$ cat src/rtl/mesm6_membus.sv
// mesm6_membus: merges the core ibus/dbus onto one memory port.
// Data before fetch; both dones are presented in one common cycle.
// Ports:
//   clk, reset                 clock, synchronous active-high reset
//   ibus_fetch/addr/input/done instruction-fetch side of the core
//   dbus_read/write/addr/output/input/done data side of the core
//   mem_req/we/addr/wdata/rdata/ack  single memory port
module mesm6_membus (
  input  logic        clk,
  input  logic        reset,
  input  logic        ibus_fetch,
  input  logic [14:0] ibus_addr,
  output logic [47:0] ibus_input,
  output logic        ibus_done,
  input  logic        dbus_read,
  input  logic        dbus_write,
  input  logic [14:0] dbus_addr,
  input  logic [47:0] dbus_output,
  output logic [47:0] dbus_input,
  output logic        dbus_done,
  output logic        mem_req,
  output logic        mem_we,
  output logic [14:0] mem_addr,
  output logic [47:0] mem_wdata,
  input  logic [47:0] mem_rdata,
  input  logic        mem_ack
);

  typedef enum logic [1:0] {
    IDLE,
    DACC,
    IACC,
    DONE
  } state_t;

  state_t      state_q, state_d;
  logic        pend_d_q, pend_d_d;
  logic        pend_i_q, pend_i_d;
  logic        req_q, req_d;
  logic        we_q, we_d;
  logic [14:0] addr_q, addr_d;
  logic [47:0] wdata_q, wdata_d;
  logic [47:0] iin_q, iin_d;
  logic [47:0] din_q, din_d;
  logic        idone_q, idone_d;
  logic        ddone_q, ddone_d;

  // An ack only counts while a request is actually outstanding.
  logic acked;
  assign acked = mem_ack & req_q;

  always_comb begin
    state_d  = state_q;
    pend_d_d = pend_d_q;
    pend_i_d = pend_i_q;
    req_d    = req_q;
    we_d     = we_q;
    addr_d   = addr_q;
    wdata_d  = wdata_q;
    iin_d    = iin_q;
    din_d    = din_q;
    idone_d  = 1'b0;
    ddone_d  = 1'b0;
    unique case (state_q)
      IDLE: begin
        if (dbus_read | dbus_write) begin
          state_d  = DACC;
          pend_d_d = 1'b1;
          pend_i_d = ibus_fetch;
          req_d    = 1'b1;
          we_d     = dbus_write;
          addr_d   = dbus_addr;
          wdata_d  = dbus_output;
        end else if (ibus_fetch) begin
          state_d  = IACC;
          pend_i_d = 1'b1;
          req_d    = 1'b1;
          we_d     = 1'b0;
          addr_d   = ibus_addr;
        end
      end
      DACC: begin
        if (acked) begin
          req_d = 1'b0;
          if (!we_q) din_d = mem_rdata;
          if (pend_i_q) begin
            state_d = IACC;
          end else begin
            state_d = DONE;
            ddone_d = 1'b1;
          end
        end
      end
      IACC: begin
        // Entered from DACC with req low: relaunch
        // after a one-cycle gap as a fetch.
        if (!req_q) begin
          req_d  = 1'b1;
          we_d   = 1'b0;
          addr_d = ibus_addr;
        end else if (mem_ack) begin
          req_d   = 1'b0;
          iin_d   = mem_rdata;
          state_d = DONE;
          idone_d = 1'b1;
          ddone_d = pend_d_q;
        end
      end
      DONE: begin
        pend_d_d = 1'b0;
        pend_i_d = 1'b0;
        state_d  = IDLE;
      end
      default: state_d = IDLE;
    endcase
  end

  always_ff @(posedge clk) begin
    if (reset) begin
      state_q  <= IDLE;
      pend_d_q <= 1'b0;
      pend_i_q <= 1'b0;
      req_q    <= 1'b0;
      we_q     <= 1'b0;
      addr_q   <= '0;
      wdata_q  <= '0;
      iin_q    <= '0;
      din_q    <= '0;
      idone_q  <= 1'b0;
      ddone_q  <= 1'b0;
    end else begin
      state_q  <= state_d;
      pend_d_q <= pend_d_d;
      pend_i_q <= pend_i_d;
      req_q    <= req_d;
      we_q     <= we_d;
      addr_q   <= addr_d;
      wdata_q  <= wdata_d;
      iin_q    <= iin_d;
      din_q    <= din_d;
      idone_q  <= idone_d;
      ddone_q  <= ddone_d;
    end
  end

  assign mem_req    = req_q;
  assign mem_we     = we_q;
  assign mem_addr   = addr_q;
  assign mem_wdata  = wdata_q;
  assign ibus_input = iin_q;
  assign dbus_input = din_q;
  assign ibus_done  = idone_q;
  assign dbus_done  = ddone_q;

endmodule

$ cat config.mk
export PLATFORM = asap7
export DESIGN_NAME = mesm6_membus
export DESIGN_NICKNAME = d
export VERILOG_FILES = /design/src/rtl/mesm6_membus.sv
export SDC_FILE = /design/constraint.sdc
export NUM_CORES = 1
export LEC_CHECK = 0
export BUFFER_PORTS_ARGS = -buffer_cell BUFx4_ASAP7_75t_R
export CORE_UTILIZATION = 51
export CORNER = TC
export CTS_CLUSTER_SIZE = 8
export DETAILED_ROUTE_END_ITERATION = 7
export PLACE_DENSITY = 0.9
export SKIP_CTS_REPAIR_TIMING = 1
export SLEW_MARGIN = 15
export SYNTH_ARGS = -nofsm -noshare
export SYNTH_HDL_FRONTEND = slang
export SYNTH_SLANG_ARGS = --single-unit
$ cat constraint.sdc
# times in ps, capacitances in fF
create_clock -name clk -period 370 [get_ports clk]
set_clock_uncertainty 10 [all_clocks]
set_input_delay 37 -clock clk [delete_from_list [all_inputs] [get_ports clk]]
set_output_delay 37 -clock clk [all_outputs]
set_load 1 [all_outputs]
$ cat asap7_excerpts/config.mk
# Excerpt of asap7/config.mk
# The design's config.mk overrides what is set with ?=.
export DONT_USE_CELLS          = *x1p*_ASAP7* *xp*_ASAP7*
export DONT_USE_CELLS          += SDF* ICG*
export PLACE_DENSITY ?= 0.60
export MIN_ROUTING_LAYER       ?= M2
export MIN_CLK_ROUTING_LAYER   ?= M4
export MAX_ROUTING_LAYER       ?= M7
$ cat asap7_excerpts/tech.lef
# Excerpt of asap7/lef/asap7_tech_1x_201209.lef
LAYER M2
  TYPE ROUTING ;
  DIRECTION HORIZONTAL ;
  WIDTH 0.018 ;
  PITCH 0.045 0.036 ;
END M2
LAYER M3
  TYPE ROUTING ;
  DIRECTION VERTICAL ;
  PITCH 0.036 ;
  WIDTH 0.018 ;
END M3
LAYER M4
  TYPE ROUTING ;
  DIRECTION HORIZONTAL ;
  PITCH 0.048 ;
  WIDTH 0.024 ;
END M4
LAYER M5
  TYPE ROUTING ;
  DIRECTION VERTICAL ;
  PITCH 0.048 ;
  WIDTH 0.024 ;
END M5
LAYER M6
  TYPE ROUTING ;
  DIRECTION HORIZONTAL ;
  PITCH 0.064 ;
  WIDTH 0.032 ;
END M6
LAYER M7
  TYPE ROUTING ;
  DIRECTION VERTICAL ;
  PITCH 0.064 ;
  WIDTH 0.032 ;
  TYPE ROUTING ;
  DIRECTION VERTICAL ;
END M7
# Excerpt of asap7/lef/asap7sc7p5t_28_R_1x_220121a.lef
SITE asap7sc7p5t
  CLASS CORE ;
  SIZE 0.054 BY 0.270 ;
END asap7sc7p5t
$ cat asap7_excerpts/setRC.tcl
# Excerpt of asap7/setRC.tcl
# kohm/um and fF/um, for estimates until the routed wires are extracted.
set_layer_rc -layer M2 -resistance 4.62311E-02 -capacitance 1.84542E-01
set_layer_rc -layer M3 -resistance 3.63251E-02 -capacitance 1.53955E-01
set_layer_rc -layer M4 -resistance 2.03083E-02 -capacitance 1.89434E-01
set_layer_rc -layer M5 -resistance 1.93005E-02 -capacitance 1.71593E-01
set_layer_rc -layer M6 -resistance 1.18619E-02 -capacitance 1.76146E-01
set_layer_rc -layer M7 -resistance 1.25311E-02 -capacitance 1.47030E-01
set_wire_rc -signal -resistance 3.23151E-02 -capacitance 1.73323E-01
set_wire_rc -clock -resistance 5.13971E-02 -capacitance 1.44549E-01
$ cat asap7_excerpts/cells.lib
/* An excerpt, not the whole library; the values are those that the flow read. It holds, for a
   selection of cell families, the type with the most instances after synthesis (run 1). Some cells
   of the worst setup path after synthesis (run 1) are included. Delay tables are given for some
   arcs of that path, cut to the rows and columns near its slews and loads. Further tables are
   examples, with their first few index points only. Units and nominal conditions, the same in each
   file, are given once. Other cells, attributes and tables are omitted. */
/* asap7/lib/NLDM/asap7sc7p5t_INVBUF_RVT_TT_nldm_220122.lib.gz */
library (asap7sc7p5t_INVBUF_RVT_TT_nldm_211120) {
  delay_model : table_lookup;
  capacitive_load_unit (1,ff);
  leakage_power_unit : "1pW";
  time_unit : "1ps";
  voltage_unit : "1V";
  input_threshold_pct_fall : 50;
  input_threshold_pct_rise : 50;
  nom_temperature : 25;
  nom_voltage : 0.7;
  output_threshold_pct_fall : 50;
  output_threshold_pct_rise : 50;
  slew_lower_threshold_pct_fall : 10;
  slew_lower_threshold_pct_rise : 10;
  slew_upper_threshold_pct_fall : 90;
  slew_upper_threshold_pct_rise : 90;
  operating_conditions (PVT_0P7V_25C) {
    process : 1;
    temperature : 25;
    voltage : 0.7;
  }
  lu_table_template (delay_template_7x7_x1) {
    variable_1 : input_net_transition;
    variable_2 : total_output_net_capacitance;
  }
  cell (BUFx3_ASAP7_75t_R) {
    area : 0.08748;
    pin (Y) {
      direction : output;
      function : "A";
      timing () {
        related_pin : "A";
        timing_sense : positive_unate;
        timing_type : combinational;
        cell_rise (delay_template_7x7_x1) {
          index_1 ("10, 20, 40, 80");
          index_2 ("1.44, 2.88, 5.76");
          values ( \
            "17.108, 19.5031, 23.7218", \
            "20.3993, 22.7706, 26.961", \
            "25.6271, 28.069, 32.3295", \
            "32.6833, 35.2581, 39.5581" \
          );
        }
      }
    }
    pin (A) {
      direction : input;
      capacitance : 0.62959;
    }
  }
  cell (INVx1_ASAP7_75t_R) {
    area : 0.04374;
    leakage_power () {
      value : 51.1588;
    }
    pin (Y) {
      direction : output;
      function : "!A";
    }
    pin (A) {
      direction : input;
      capacitance : 0.619928;
    }
  }
  cell (INVx2_ASAP7_75t_R) {
    area : 0.05832;
    pin (Y) {
      direction : output;
      function : "!A";
      timing () {
        related_pin : "A";
        timing_sense : negative_unate;
        timing_type : combinational;
        cell_fall (delay_template_7x7_x1) {
          index_1 ("40, 80");
          index_2 ("2.88, 5.76");
          values ( \
            "17.2747, 24.2315", \
            "22.9061, 32.6405" \
          );
        }
      }
    }
    pin (A) {
      direction : input;
      capacitance : 1.19281;
    }
  }
}
/* asap7/lib/NLDM/asap7sc7p5t_OA_RVT_TT_nldm_211120.lib.gz */
library (asap7sc7p5t_OA_RVT_TT_nldm_211120) {
  lu_table_template (delay_template_7x7_x1) {
    variable_1 : input_net_transition;
    variable_2 : total_output_net_capacitance;
  }
  cell (OA211x2_ASAP7_75t_R) {
    area : 0.11664;
    leakage_power () {
      value : 158.446;
    }
    pin (Y) {
      direction : output;
      function : "(A1 * B * C) + (A2 * B * C)";
      timing () {
        related_pin : "A2";
        timing_sense : positive_unate;
        timing_type : combinational;
        cell_rise (delay_template_7x7_x1) {
          index_1 ("10, 20");
          index_2 ("1.44, 2.88");
          values ( \
            "26.9436, 31.0814", \
            "29.9906, 34.1595" \
          );
        }
      }
    }
    pin (A1) {
      direction : input;
      capacitance : 0.488092;
    }
    pin (A2) {
      direction : input;
      capacitance : 0.516908;
    }
    pin (B) {
      direction : input;
      capacitance : 0.393812;
    }
    pin (C) {
      direction : input;
      capacitance : 0.404454;
    }
  }
}
/* asap7/lib/NLDM/asap7sc7p5t_SEQ_RVT_TT_nldm_220123.lib */
library (asap7sc7p5t_SEQ_RVT_TT_nldm_220123) {
  lu_table_template (delay_template_7x7) {
    variable_1 : input_net_transition;
    variable_2 : total_output_net_capacitance;
  }
  power_lut_template (passive_power_template_7x1) {
    variable_1 : input_transition_time;
  }
  cell (DFFHQNx1_ASAP7_75t_R) {
    area : 0.2916;
    leakage_power () {
      value : 229.737;
    }
    pin (QN) {
      direction : output;
      function : "IQN";
      timing () {
        related_pin : "CLK";
        timing_sense : non_unate;
        timing_type : rising_edge;
        cell_rise (delay_template_7x7) {
          index_1 ("5, 10");
          index_2 ("1.44, 2.88, 5.76, 11.52");
          values ( \
            "51.7585, 59.6949, 73.0025, 96.6372", \
            "53.4897, 61.4278, 74.7336, 98.3684" \
          );
        }
      }
    }
    pin (CLK) {
      direction : input;
      capacitance : 0.474736;
      internal_power () {
        when : "(!D * !QN)";
        fall_power (passive_power_template_7x1) {
          index_1 ("5, 10, 20");
          values ( \
            "0.573837, 0.570405, 0.564506" \
          );
        }
      }
    }
    pin (D) {
      direction : input;
      capacitance : 0.558822;
    }
    ff (IQN,IQNN) {
      clocked_on : "CLK";
      next_state : "!D";
    }
  }
}
/* asap7/lib/NLDM/asap7sc7p5t_SIMPLE_RVT_TT_nldm_211120.lib.gz */
library (asap7sc7p5t_SIMPLE_RVT_TT_nldm_211120) {
  lu_table_template (delay_template_7x7_x1) {
    variable_1 : input_net_transition;
    variable_2 : total_output_net_capacitance;
  }
  cell (NAND2x1_ASAP7_75t_R) {
    area : 0.08748;
    leakage_power () {
      value : 91.2355;
    }
    pin (Y) {
      direction : output;
      function : "(!A) + (!B)";
    }
    pin (A) {
      direction : input;
      capacitance : 0.990183;
    }
    pin (B) {
      direction : input;
      capacitance : 0.990331;
    }
  }
  cell (OR2x2_ASAP7_75t_R) {
    area : 0.08748;
    leakage_power () {
      value : 150.186;
    }
    pin (Y) {
      direction : output;
      function : "(A) + (B)";
    }
    pin (A) {
      direction : input;
      capacitance : 0.506717;
    }
    pin (B) {
      direction : input;
      capacitance : 0.520764;
    }
  }
  cell (OR4x1_ASAP7_75t_R) {
    area : 0.10206;
    pin (Y) {
      direction : output;
      function : "(A) + (B) + (C) + (D)";
      timing () {
        related_pin : "C";
        timing_sense : positive_unate;
        timing_type : combinational;
        cell_fall (delay_template_7x7_x1) {
          index_1 ("20, 40, 80");
          index_2 ("2.88, 5.76");
          values ( \
            "49.7185, 60.7637", \
            "53.553, 64.5761", \
            "59.9944, 71.2785" \
          );
        }
      }
    }
    pin (A) {
      direction : input;
      capacitance : 0.596175;
    }
    pin (B) {
      direction : input;
      capacitance : 0.551855;
    }
    pin (C) {
      direction : input;
      capacitance : 0.547777;
    }
    pin (D) {
      direction : input;
      capacitance : 0.567232;
    }
  }
}
Word-level counts from Yosys, hierarchy flattened
Cells that the tools add are included.
{"block": "op_classes", "add_sub_neg": 0, "multipliers": 0, "div": 0, "n_lt_le_gt_ge": 0, "n_eq_ne": 9, "shifts": 0, "muxes": 31, "bitwise": 5, "reduce_logical": 13}
{"op": "$mux W15", "n": 3}
{"op": "$pmux W15 S2", "n": 1}
{"op": "$mux W1", "n": 16}
{"op": "$reduce_and A3 Y1", "n": 4}
{"op": "$mux W2", "n": 5}
{"op": "$ne A2 B2 Y1 const B", "n": 5}
{"op": "$pmux W1 S2", "n": 4}
{"op": "$pmux W2 S4", "n": 1}
{"op": "$reduce_and A2 Y1", "n": 3}
{"op": "$eq A2 B2 Y1 const B", "n": 2}
{"op": "$reduce_and A4 Y1", "n": 1}
{"op": "$reduce_bool A2 Y1", "n": 2}
{"op": "$ne A3 B3 Y1 const B", "n": 1}
{"op": "$not A1 Y1", "n": 3}
{"op": "$pmux W1 S3", "n": 1}
{"op": "$reduce_bool A3 Y1", "n": 1}
{"op": "$reduce_or A3 Y1", "n": 1}
{"op": "$eq A2 B1 Y1 const B", "n": 1}
{"op": "$logic_not A2 Y1", "n": 1}
{"op": "$and A1 B1 Y1", "n": 1}
{"op": "$or A1 B1 Y1", "n": 1}
{"block": "word_totals", "regBits": 167, "latch_bits": 0, "mem_bits_rw": 0, "rom_bits": 0, "in_bits": 132, "out_inout_bits": 163, "elab_cells": 69, "n_memories": 0}

Depth between registers and ports, before layout
Gate-level depths: netlist (run 1).
{"block": "logic_depth", "ltp_word": 3, "ltp_mapped": 6, "mapped_depth_nobuf": 4}

Least setup slack after synthesis (run 1)
Ideal clock, no wire load.
{"block": "synth_path", "path_type": "reg2reg", "start": "register state_q[0]", "end": "register iin_q[28] (netlist: ibus_input[28])", "setup_time_ps": 20.1, "arrival_ps": 236.3, "t_required_ps": 339.9, "path_slack_ps": 103.6, "stages_incl_launch_ff": 7, "n_path_buf": 2, "synth_period_minus_slack_ps": 266.4, "path_cell_list": "DFFHQNx1 INVx2 OR4x1 INVx1 BUFx3 BUFx3 OA211x2"}
{"block": "synth_via", "elab_chain_cells": 2}
{"element": "start, declared", "line": "36", "text": "state_t state_q, state_d;"}
{"element": "start signal, assigned", "line": "132", "text": "state_q <= state_d;"}
{"element": "$eq A2 B2 Y1", "line": "64", "text": "unique case (state_q)"}
{"element": "$reduce_and A3 Y1 (no source line)"}
{"element": "end signal, assigned", "line": "139", "text": "iin_q <= iin_d;"}
{"element": "end, declared", "line": "43", "text": "logic [47:0] iin_q, iin_d;"}
Every way passes these cells.
A chain may end at the register's enable or synchronous reset.

Worst setup path in the final report (run 1)
{"block": "layout_path", "start": "register state_q[1]", "end": "register din_q[8] (netlist: dbus_input[8])"}
{"block": "layout_via", "elab_chain_cells": 2}
{"element": "$eq A2 B1 Y1", "line": "64"}
{"element": "$reduce_and A3 Y1 (no source line)"}
{"element": "end signal, assigned", "line": "140", "text": "din_q <= din_d;"}
{"element": "end, declared", "line": "44", "text": "logic [47:0] din_q, din_d;"}
Every way passes these cells.

Cells and area after synthesis (run 1), for the excerpt's cell types
{"cell_type": "DFFHQNx1", "n": 167, "area_um2": 48.697}
{"cell_type": "INVx1", "n": 167, "area_um2": 7.305}
{"cell_type": "OA211x2", "n": 163, "area_um2": 19.012}
{"cell_type": "OR2x2", "n": 98, "area_um2": 8.573}
{"cell_type": "NAND2x1", "n": 65, "area_um2": 5.686}
{"cell_type": "BUFx3", "n": 12, "area_um2": 1.050}
{"cell_type": "OR4x1", "n": 3, "area_um2": 0.306}
{"cell_type": "INVx2", "n": 2, "area_um2": 0.117}
{"cell_type": "types not in the excerpt (13)", "n": 99, "area_um2": 8.544}
{"cell_type": "total", "n": 776, "area_um2": 99.290}

Cell delays on the worst setup path before layout (run 1)
Ideal clock, no wire load.
{"block": "synth_launch", "path_type": "reg2reg", "launch_clock_arrival_ps": 0.0}
{"cell_type": "DFFHQNx1", "pins": "CLK -> QN", "edge_in_out": "rise -> rise", "input_slew_ps": 0.0, "output_load_fF": 3.54, "arc_delay_ps": 61.0}
{"cell_type": "INVx2", "pins": "A -> Y", "edge_in_out": "rise -> fall", "input_slew_ps": 42.6, "output_load_fF": 3.53, "arc_delay_ps": 19.2}
{"cell_type": "OR4x1", "pins": "C -> Y", "edge_in_out": "fall -> fall", "input_slew_ps": 21.4, "output_load_fF": 3.43, "arc_delay_ps": 52.1}
{"cell_type": "INVx1", "pins": "A -> Y", "edge_in_out": "fall -> rise", "input_slew_ps": 32.4, "output_load_fF": 2.23, "arc_delay_ps": 22.4}
{"cell_type": "BUFx3", "pins": "A -> Y", "edge_in_out": "rise -> rise", "input_slew_ps": 27.2, "output_load_fF": 5.28, "arc_delay_ps": 28.2}
{"cell_type": "BUFx3", "pins": "A -> Y", "edge_in_out": "rise -> rise", "input_slew_ps": 20.0, "output_load_fF": 5.17, "arc_delay_ps": 26.1}
{"cell_type": "OA211x2", "pins": "A2 -> Y", "edge_in_out": "rise -> rise", "input_slew_ps": 19.4, "output_load_fF": 0.56, "arc_delay_ps": 27.3}
{"block": "synth_path_end", "arrival_ps": 236.3, "t_required_ps": 339.9, "path_slack_ps": 103.6}

==> run summary, run 1 <==
### Layout
- sequential cell area: 48.70 um^2
- area of combinational cells with multiple inputs: 38.77 um^2
- Antenna Diode Count: 0
- P&R area growth vs syn: 50.40%
- number of nets in the layout: 1357
- share of final-layout standard cells stronger than drive strength 1: 64.94%
- Filler Cell Count: 783

### Clocking
- CTS tree: done
- maximum level of the CTS H-tree: 4
- number of buffers added by the clock tree synthesis step: 17
- clock slew at the register clock pins of the worst setup and hold paths: 18 ps
- buffer type at the clock tree root: BUFx4_ASAP7_75t_R
- latest clock arrival within the worst-skew pair: 84 ps
- worst-case clock buffer depth: 2
- TritonCTS sink count: 167

### Synth
- area fraction of the dominant cell type after synthesis: 49.05%
- Mean Syn Cell Area: 0.1280 um^2
- post-synthesis instance total: 776
- Yosys top cell by area: DFFHQNx1_ASAP7_75t_R
- register area share after synthesis: 49.05%
- commonest cells in the synthesized netlist: DFFHQNx1_ASAP7_75t_R, INVx1_ASAP7_75t_R, OA211x2_ASAP7_75t_R
- most instantiated flip-flop cell in the synthesis netlist: DFFHQNx1_ASAP7_75t_R
- synth warn: 1
- post-synth net total: 908
- proportion of synthesized flip-flops having asynchronous set or reset: 0%
- post-synthesis sequential element count: 167
- area of the mapped netlist: 99.29 um^2
- count of unique library cells instantiated by Yosys: 21
- dominant cells by area after synthesis: DFFHQNx1_ASAP7_75t_R, OA211x2_ASAP7_75t_R, OR2x2_ASAP7_75t_R

### STA
- post-route setup TNS: 0 ps
- final count of hold timing violations: 0
- worst max-slew margin expressed relative to the limit: 37.40%
- Tmin final: 337.8 ps
- setup repair after global routing missed its margin: false
- worst slew pin tran: 200.3 ps
- count of endpoints failing setup in the final report: 0
- Final Max Tran Viols: 0
- Achievable Freq: 2961 MHz
- final worst path period share: 91.29%

### Global routing
- maximum number of pins on one net before global-route repair: 97
- via count of the first global-routing pass: 7290
- total global routing track utilization: 10.99%
- total overflow reported by the global router: 0
- first-pass GRT wire length: 3.552 mm

### Drt
- number of nets still failing antenna checks after routing: 0
- M4 routed wirelength: 376 um
- First DRT Iteration DRCs: 196
- Vias/cell: 6.428
- wire length on M2: 893 um
- first-pass detailed-route iteration total: 4
- Detailed Route WL: 2.654 mm
- number of vias after detailed routing: 8613
- M3 wire length: 1.244 mm
- DRC violation count after routing: 0
- routed len/inst: 1.981 um

### Power and ir drop
- Leakage Power: 159.3 nW
- power per cell area: 10320 nW/um^2
- sum of internal, switching and leakage power: 1.541 mW
- largest vdd supply drop: 5422 uV

### Placement
- post-detailed-placement half-perimeter wirelength: 1.686 mm
- final weighted congestion in routability-driven placement: 0.5691
- port bufs: 294

### Worst setup path
- data required time at the worst endpoint: 429 ps
- R2R Setup Slk: 32 ps
- reg-to-reg startpoint: state_q[1]
- R2R cell count: 5
- critical register-to-register path endpoint: dbus_input[8]
- crit start category: flip-flop
- category of the worst setup path capture point: flip-flop
- Arr. time, crit path: 397 ps
- crit path from: state_q[1]
- critical path start-end classification: reg2reg
- largest driver fanout on the critical path: 96

### Floorplan
- Site Rows: 51
- Boundary Pins: 295
- Die X-Extent: 15.95 um
- DIE HEIGHT: 15.95 um
- starting density of the core: 51.96%
- Die Footprint: 254.5 um^2
- CORE AREA: 191.1 um^2

### Job
- max-cap violations: 0

### Hold path
- Min-Delay Startpoint: ibus_fetch
- number of stages on the worst hold path: 5
- Hold Path Class: in2reg
- worst hold endpoint: pend_i_q

### Outcome
- run status: finished, final reports clean

[placed cells by master, fill, tap and decap left out, drive strengths merged]
master	count
AO32	1
OA211	163
NAND2	65
NOR2	5
OR4	3
AND4	1
CKINVDC	2
DFFHQN	167
AND2	16
INV	175
OA21	6
OR2	98
AND3	4
OR3	2
AO21	17
OR5	1
OAI21	2
NAND3	1
BUF	509
[sequential cells by signal, indices dropped and copies added (netlist names)]
| signal | cells |
|---|---|
| dbus_input | 48 |
| ibus_input | 48 |
| mem_wdata | 48 |
| mem_addr | 15 |
| state_q | 2 |
| dbus_done | 1 |
| ibus_done | 1 |
| mem_req | 1 |
| mem_we | 1 |
| pend_d_q | 1 |
| pend_i_q | 1 |
[metal layers]
layer / vias to the layer above / share of wire (%) / global-route usage (%)
M1: 3385 / - / -
M2: 4395 / 34 / 22.46
M3: 670 / 47 / 19.42
M4: 163 / 14 / 8.394
M5: 0 / 5.2 / 4.341
M6: 0 / 0 / 0
M7: - / 0 / 0
[where the power goes]
group / leakage [nW] / internal (mW) / switching, mW / total [mW]
clock network: 10.0 / 0.346 / 0.228 / 0.574
registers: 37.2 / 0.604 / 0.0215 / 0.625
logic: 112 / 0.209 / 0.132 / 0.341
total: 159 / 1.16 / 0.381 / 1.54
[kinds of logic after synthesis]
logic type | after synthesis | share of synthesized area (%)
AOI/OAI and AO/OA | 189 | 21.62
buffers and inverters | 224 | 11.91
DFF | 167 | 49.05
and+or+nand+nor | 196 | 17.43
[cell type report]
type / count / share of cell area, %
flip-flops and latches: 167 / 32.61
multi-input cells: 385 / 25.96
inverters: 169 / 4.999
well taps: 102 / 1.992
clock buffers: 24 / 3.847
repair buffers: 485 / 29.68
clock inverters: 8 / 0.9080
[worst max-delay path, cell delays in order (launching register included)]
cell	delay (ps)
DFFHQNx1_ASAP7_75t_R	79
INVx2_ASAP7_75t_R	26
OR5x1_ASAP7_75t_R	49
BUFx6f_ASAP7_75t_R	45
NAND2x1_ASAP7_75t_R	33
OA211x2_ASAP7_75t_R	33
[how the worst max path moves through the flow]
stage	to	slack (ps)	depth (start not counted)
after floorplan	ibus_input[28]	104	6
after global placement	dbus_input[19]	69	5
after detailed placement	dbus_input[21]	62	5
after CTS	dbus_input[0]	63	5
after global routing	dbus_input[8]	38	5
final	dbus_input[8]	32	5
[stage by stage]
step | instances | setup WS, ps | area, um^2 | hold WS (ps) | utilization, %
2_1_floorplan | 776 | 103.6 | 99.29 | 24.17 | -
3_5_place_dp | 1128 | 62.36 | 129.1 | 54.24 | 67.56
6_report | 1340 | 32.23 | 149.3 | 6.113 | 78.14
5_1_grt | 1340 | 37.60 | 149.3 | 3.164 | 78.14
3_3_place_gp | 1128 | 68.78 | 129.1 | 53.92 | 67.56
4_1_cts | 1160 | 62.95 | 136.2 | -37.15 | 71.27
No activity file was read; power rests on OpenSTA's default activity.
==> run 2, diff against run 1 <==
- SETUP_SLACK_MARGIN: not set -> 50.0
==> run 2 against run 1 <==
Compared with the run above:
- sequential cell count unchanged
- clock power hardly changed
- highest routed layer unchanged
- sequential share of layout area about the same
- routed wire length is 0.30% higher
- first-iteration DRC count is 15% higher
- critical endpoint unchanged
- via count rose by 0.26%
- sequential power is essentially flat
- cell count stayed put
- die area is the same
==> run summary, run 2 (synthesis results as in run 1) <==
### Floorplan
- starting density of the core: 51.96%, unchanged
- Die Footprint: 254.5 um^2, unchanged
- Site Rows: 51, unchanged
- CORE AREA: 191.1 um^2, unchanged
- Die X-Extent: 15.95 um, unchanged
- DIE HEIGHT: 15.95 um, unchanged
- Boundary Pins: 295, unchanged

### Layout
- post-route cell area: 149.4 um^2, about the same
- share of final-layout standard cells stronger than drive strength 1: 65.02%, +0.081 points
- post-route insts no fill: 1340, unchanged
- commonest cells after routing, fill and taps aside: BUFx4_ASAP7_75t_R, BUFx2_ASAP7_75t_R, DFFHQNx1_ASAP7_75t_R
- sequential cell area: 48.71 um^2, about the same
- Filler Cell Count: 785, +0.26%
- commonest non-fill, non-tap cell in the layout: BUFx4_ASAP7_75t_R
- number of nets in the layout: 1357, unchanged
- Antenna Diode Count: 0, unchanged
- final core utilization: 78.16%, about the same
- area of combinational cells with multiple inputs: 38.77 um^2, unchanged
- P&R area growth vs syn: 50.44%, about the same

### Hold path
- Hold Path Class: in2reg

### Worst setup path
- R2R Setup Slk: 43 ps, +10 ps
- critical path, cell by cell: INVx2 > OR5x1 > BUFx8 > NAND2x1 > OA211x2
- dominant delay contributor by cell family on the critical path: simple AND/OR/NAND/NOR gates
- largest driver fanout on the critical path: 96, unchanged
- Arr. time, crit path: 387 ps, -10 ps
- data required time at the worst endpoint: 429 ps, about the same
- critical path start-end classification: reg2reg
- Crit-path slowest cell: DFFHQNx2_ASAP7_75t_R
- crit start category: flip-flop
- count of buffer and inverter cells on the critical path: 2, unchanged
- category of the worst setup path capture point: flip-flop
- peak per-stage delay on the critical path: 75 ps, -4 ps

### Drt
- Vias/cell: 6.444, +0.26%
- number of nets still failing antenna checks after routing: 0, unchanged
- M4 routed wirelength: 377 um, +0.27%
- M3 wire length: 1.250 mm, +0.48%
- number of vias after detailed routing: 8635, +0.26%
- First DRT Iteration DRCs: 225, +15%
- Detailed Route WL: 2.662 mm, +0.30%
- DRC violation count after routing: 0, unchanged
- routed len/inst: 1.987 um, +0.30%
- first-pass detailed-route iteration total: 4, unchanged
- wire length on M2: 894 um, +0.11%

### Power and ir drop
- Leakage Power: 159.4 nW, about the same
- largest vdd supply drop: 5421 uV, about the same
- power per cell area: 10320 nW/um^2, about the same
- sum of internal, switching and leakage power: 1.541 mW, about the same

### Clocking
- number of buffers added by the clock tree synthesis step: 17, unchanged
- CTS tree: done
- worst-case clock buffer depth: 2, unchanged
- clock slew at the register clock pins of the worst setup and hold paths: 17 ps, about the same
- TritonCTS sink count: 167, unchanged
- buffer type at the clock tree root: BUFx4_ASAP7_75t_R
- maximum level of the CTS H-tree: 4, unchanged
- latest clock arrival within the worst-skew pair: 84 ps, about the same

### Global routing
- total global routing track utilization: 10.99%, unchanged
- first-pass GRT wire length: 3.552 mm, unchanged
- total overflow reported by the global router: 0, unchanged
- via count of the first global-routing pass: 7290, unchanged
- maximum number of pins on one net before global-route repair: 97, unchanged

### STA
- worst max-slew margin expressed relative to the limit: 42.24%, +4.8 points
- worst hold slack across all endpoints: 6.889 ps, +0.7762 ps
- count of endpoints failing setup in the final report: 0, unchanged
- Tmin final: 327.4 ps, -10.36 ps
- setup repair after global routing missed its margin: false
- fin worst setup slack: 42.59 ps, +10.36 ps
- final count of hold timing violations: 0, unchanged
- post-route setup TNS: 0 ps, unchanged
- Final Max Tran Viols: 0, unchanged
- Achievable Freq: 3054 MHz, +3.2%
- worst slew pin tran: 184.8 ps, -15.49 ps
- final worst path period share: 88.49%, -2.8 points

### Placement
- port bufs: 294, unchanged
- Post-Place Worst Slack: 62.36 ps, unchanged
- final weighted congestion in routability-driven placement: 0.5691, unchanged
- Cell Count Post-Placement: 1128, unchanged
- post-detailed-placement half-perimeter wirelength: 1.686 mm, unchanged
- Area after DPL: 129.1 um^2, unchanged

### Outcome
- run status: finished, final reports clean

### Job
- max-cap violations: 0, unchanged

==> run 2: worst paths after layout <==
check             startpoint       endpoint  depth (start not counted)
setup / recovery  state_q[1]  dbus_input[8]                          5
hold / removal    ibus_fetch       pend_i_q                          5
setup reg to reg  state_q[1]  dbus_input[8]                          5
hold reg to reg     pend_d_q       pend_d_q                          2
==> run 2: per-layer routing <==
layer / vias up / global-route usage, % / share of wire (%)
M5: 0 / 4.341 / 5.2
M4: 159 / 8.394 / 14
M7: - / 0 / 0
M2: 4438 / 22.46 / 34
M6: 0 / 0 / 0
M3: 653 / 19.42 / 47
M1: 3385 / - / -
==> run 2: where the power goes <==
| group | internal, mW | leakage, nW | switching (mW) |
|---|---|---|---|
| clock network | 0.346 | 10.0 | 0.228 |
| registers | 0.604 | 37.2 | 0.0216 |
| logic | 0.209 | 112 | 0.132 |
| total | 1.16 | 159 | 0.382 |
==> run 2: tightest hold or removal path, delay by kind of cell <==
| family | cells | cell delay [ps] |
|---|---|---|
| and+or+nand+nor | 3 | 48 |
| buffers and inverters | 2 | 29 |
==> run 2: layout make-up <==
type	count	area share, %
flip-flops and latches	167	32.61
repair buffers	485	29.69
multi-input cells	385	25.95
inverters	169	4.998
clock buffers	24	3.846
well taps	102	1.991
clock inverters	8	0.9078
==> run 3, diff against run 2 <==
- PLACE_DENSITY: 0.9 -> 0.82
==> run 3 against run 2 <==
Compared with the run above:
- critical path depth unchanged
- combinational power barely moved
- global-route usage down 0.19 points
- die area did not move
- final area is 0.58% lower
- sequential share of layout area rose by 0.18 points
- critical endpoint is now dbus_input[12]
- clock power down 4.7%
- cell count decreased by 0.60%
- critical path type unchanged
- routed wire length is 4.7% lower
- sequential cell count unchanged
==> run summary, run 3 (synthesis results as in run 1) <==
### STA
- Tmin final: 320.0 ps, -7.361 ps
- worst slew pin tran: 163.5 ps, -21.37 ps
- Final Max Tran Viols: 0, unchanged
- post-route setup TNS: 0 ps, unchanged
- final worst path period share: 86.50%, -2.0 points
- worst max-slew margin expressed relative to the limit: 48.92%, +6.7 points
- setup repair after global routing missed its margin: false
- Achievable Freq: 3125 MHz, +2.3%
- final count of hold timing violations: 0, unchanged
- worst hold slack across all endpoints: 3.645 ps, -3.244 ps
- count of endpoints failing setup in the final report: 0, unchanged

### Layout
- Filler Cell Count: 852, +8.5%
- commonest cells after routing, fill and taps aside: BUFx4_ASAP7_75t_R, BUFx2_ASAP7_75t_R, DFFHQNx1_ASAP7_75t_R
- area of combinational cells with multiple inputs: 38.77 um^2, unchanged
- Antenna Diode Count: 0, unchanged
- P&R area growth vs syn: 49.57%
- post-route cell area: 148.5 um^2, -0.58%
- share of final-layout standard cells stronger than drive strength 1: 64.63%, -0.39 points
- commonest non-fill, non-tap cell in the layout: BUFx4_ASAP7_75t_R
- post-route insts no fill: 1332, -0.60%
- number of nets in the layout: 1350, -0.52%
- sequential cell area: 48.70 um^2, about the same

### Power and ir drop
- largest vdd supply drop: 4342 uV, -20%
- Leakage Power: 158.3 nW, -0.70%
- sum of internal, switching and leakage power: 1.511 mW, -1.9%
- power per cell area: 10170 nW/um^2, -1.4%

### Floorplan
- CORE AREA: 191.1 um^2, unchanged
- Site Rows: 51, unchanged
- DIE HEIGHT: 15.95 um, unchanged
- starting density of the core: 51.96%, unchanged
- Boundary Pins: 295, unchanged
- Die Footprint: 254.5 um^2, unchanged
- Die X-Extent: 15.95 um, unchanged

### Job
- max-cap violations: 0, unchanged

### Clocking
- clock slew at the register clock pins of the worst setup and hold paths: 17 ps, about the same
- TritonCTS sink count: 167, unchanged
- CTS tree: done
- worst-case clock buffer depth: 2, unchanged
- number of buffers added by the clock tree synthesis step: 17, unchanged
- maximum level of the CTS H-tree: 4, unchanged
- buffer type at the clock tree root: BUFx4_ASAP7_75t_R
- latest clock arrival within the worst-skew pair: 83 ps, about the same

### Drt
- Vias/cell: 6.340, -1.6%
- Detailed Route WL: 2.536 mm, -4.7%
- number of nets still failing antenna checks after routing: 0, unchanged
- M3 wire length: 1.185 mm, -5.2%
- routed len/inst: 1.904 um, -4.2%
- first-pass detailed-route iteration total: 4, unchanged
- DRC violation count after routing: 0, unchanged
- First DRT Iteration DRCs: 222, -1.3%
- wire length on M2: 866 um, -3.1%
- M4 routed wirelength: 349 um, -7.4%
- number of vias after detailed routing: 8445, -2.2%

### Global routing
- total overflow reported by the global router: 0, unchanged
- total global routing track utilization: 10.80%, -0.19 points
- via count of the first global-routing pass: 7226, -0.88%
- maximum number of pins on one net before global-route repair: 97, unchanged
- first-pass GRT wire length: 3.490 mm, -1.7%

### Outcome
- run status: finished, final reports clean

### Worst setup path
- reg-to-reg startpoint: state_q[1]
- crit start category: flip-flop
- crit path from: state_q[1]
- critical path start-end classification: reg2reg
- category of the worst setup path capture point: flip-flop
- largest driver fanout on the critical path: 96, unchanged
- Arr. time, crit path: 379 ps, -8 ps
- data required time at the worst endpoint: 429 ps, about the same

### Placement
- port bufs: 294, unchanged
- final weighted congestion in routability-driven placement: 0.5762, +1.2%
- Area after DPL: 129.2 um^2, +0.10%
- Cell Count Post-Placement: 1129, +0.089%
- post-detailed-placement half-perimeter wirelength: 1.681 mm, -0.30%

### Hold path
- Hold Path Class: in2reg
- Min-Delay Startpoint: dbus_output[13]

[run 3: changes by cell type in the layout (fill, tap and decap cells not counted), sizes merged]
cell	previous run	this run
BUF	509	502
INV	175	174
[run 3: worst max-delay path, cell delays in order (launching register included)]
cell and delay, ps:
DFFHQNx1_ASAP7_75t_R 72, INVx2_ASAP7_75t_R 25, OR5x1_ASAP7_75t_R 47, BUFx8_ASAP7_75t_R 48
NAND2x1_ASAP7_75t_R 32, OA211x2_ASAP7_75t_R 32
[run 3: worst paths after layout]
| kind | endpoint | slack [ps] | cells past startpoint |
|---|---|---|---|
| worst max register to register | dbus_input[12] | 50 | 5 |
| worst min-delay path | mem_wdata[13] | 4 | 3 |
| worst min register to register | pend_d_q | 63 | 2 |
| worst max-delay path | dbus_input[12] | 50 | 5 |
[run 3: area by class of cell]
cell class / instances / share of cell area, %
clock inverter: 7 / 0.8050
clock buffer: 24 / 3.711
sequential: 167 / 32.79
timing repair buffer: 478 / 29.57
tap: 102 / 2.003
inverter: 169 / 5.017
multi-input combinational: 385 / 26.10
[run 3: routing by layer]
layer | vias to the layer above | track usage (%)
M1 | 3370 | -
M3 | 598 | 18.82
M4 | 163 | 6.769
M7 | - | 0
M6 | 0 | 0
M5 | 2 | 4.751
M2 | 4312 | 23.33
[run 3: per-stage QoR]
step	util (%)	setup slack, ps
after global placement	67.63	73.15
after detailed placement	67.63	69.59
final	77.71	49.95
after CTS	71.14	68.62
after floorplan	-	103.6
after global routing	77.71	47.68
[run 3: power breakdown]
| part | internal [mW] | switching [mW] |
|---|---|---|
| Sequential | 0.604 | 0.0213 |
| Combinational | 0.209 | 0.130 |
| Clock | 0.328 | 0.219 |
| Total | 1.14 | 0.370 |
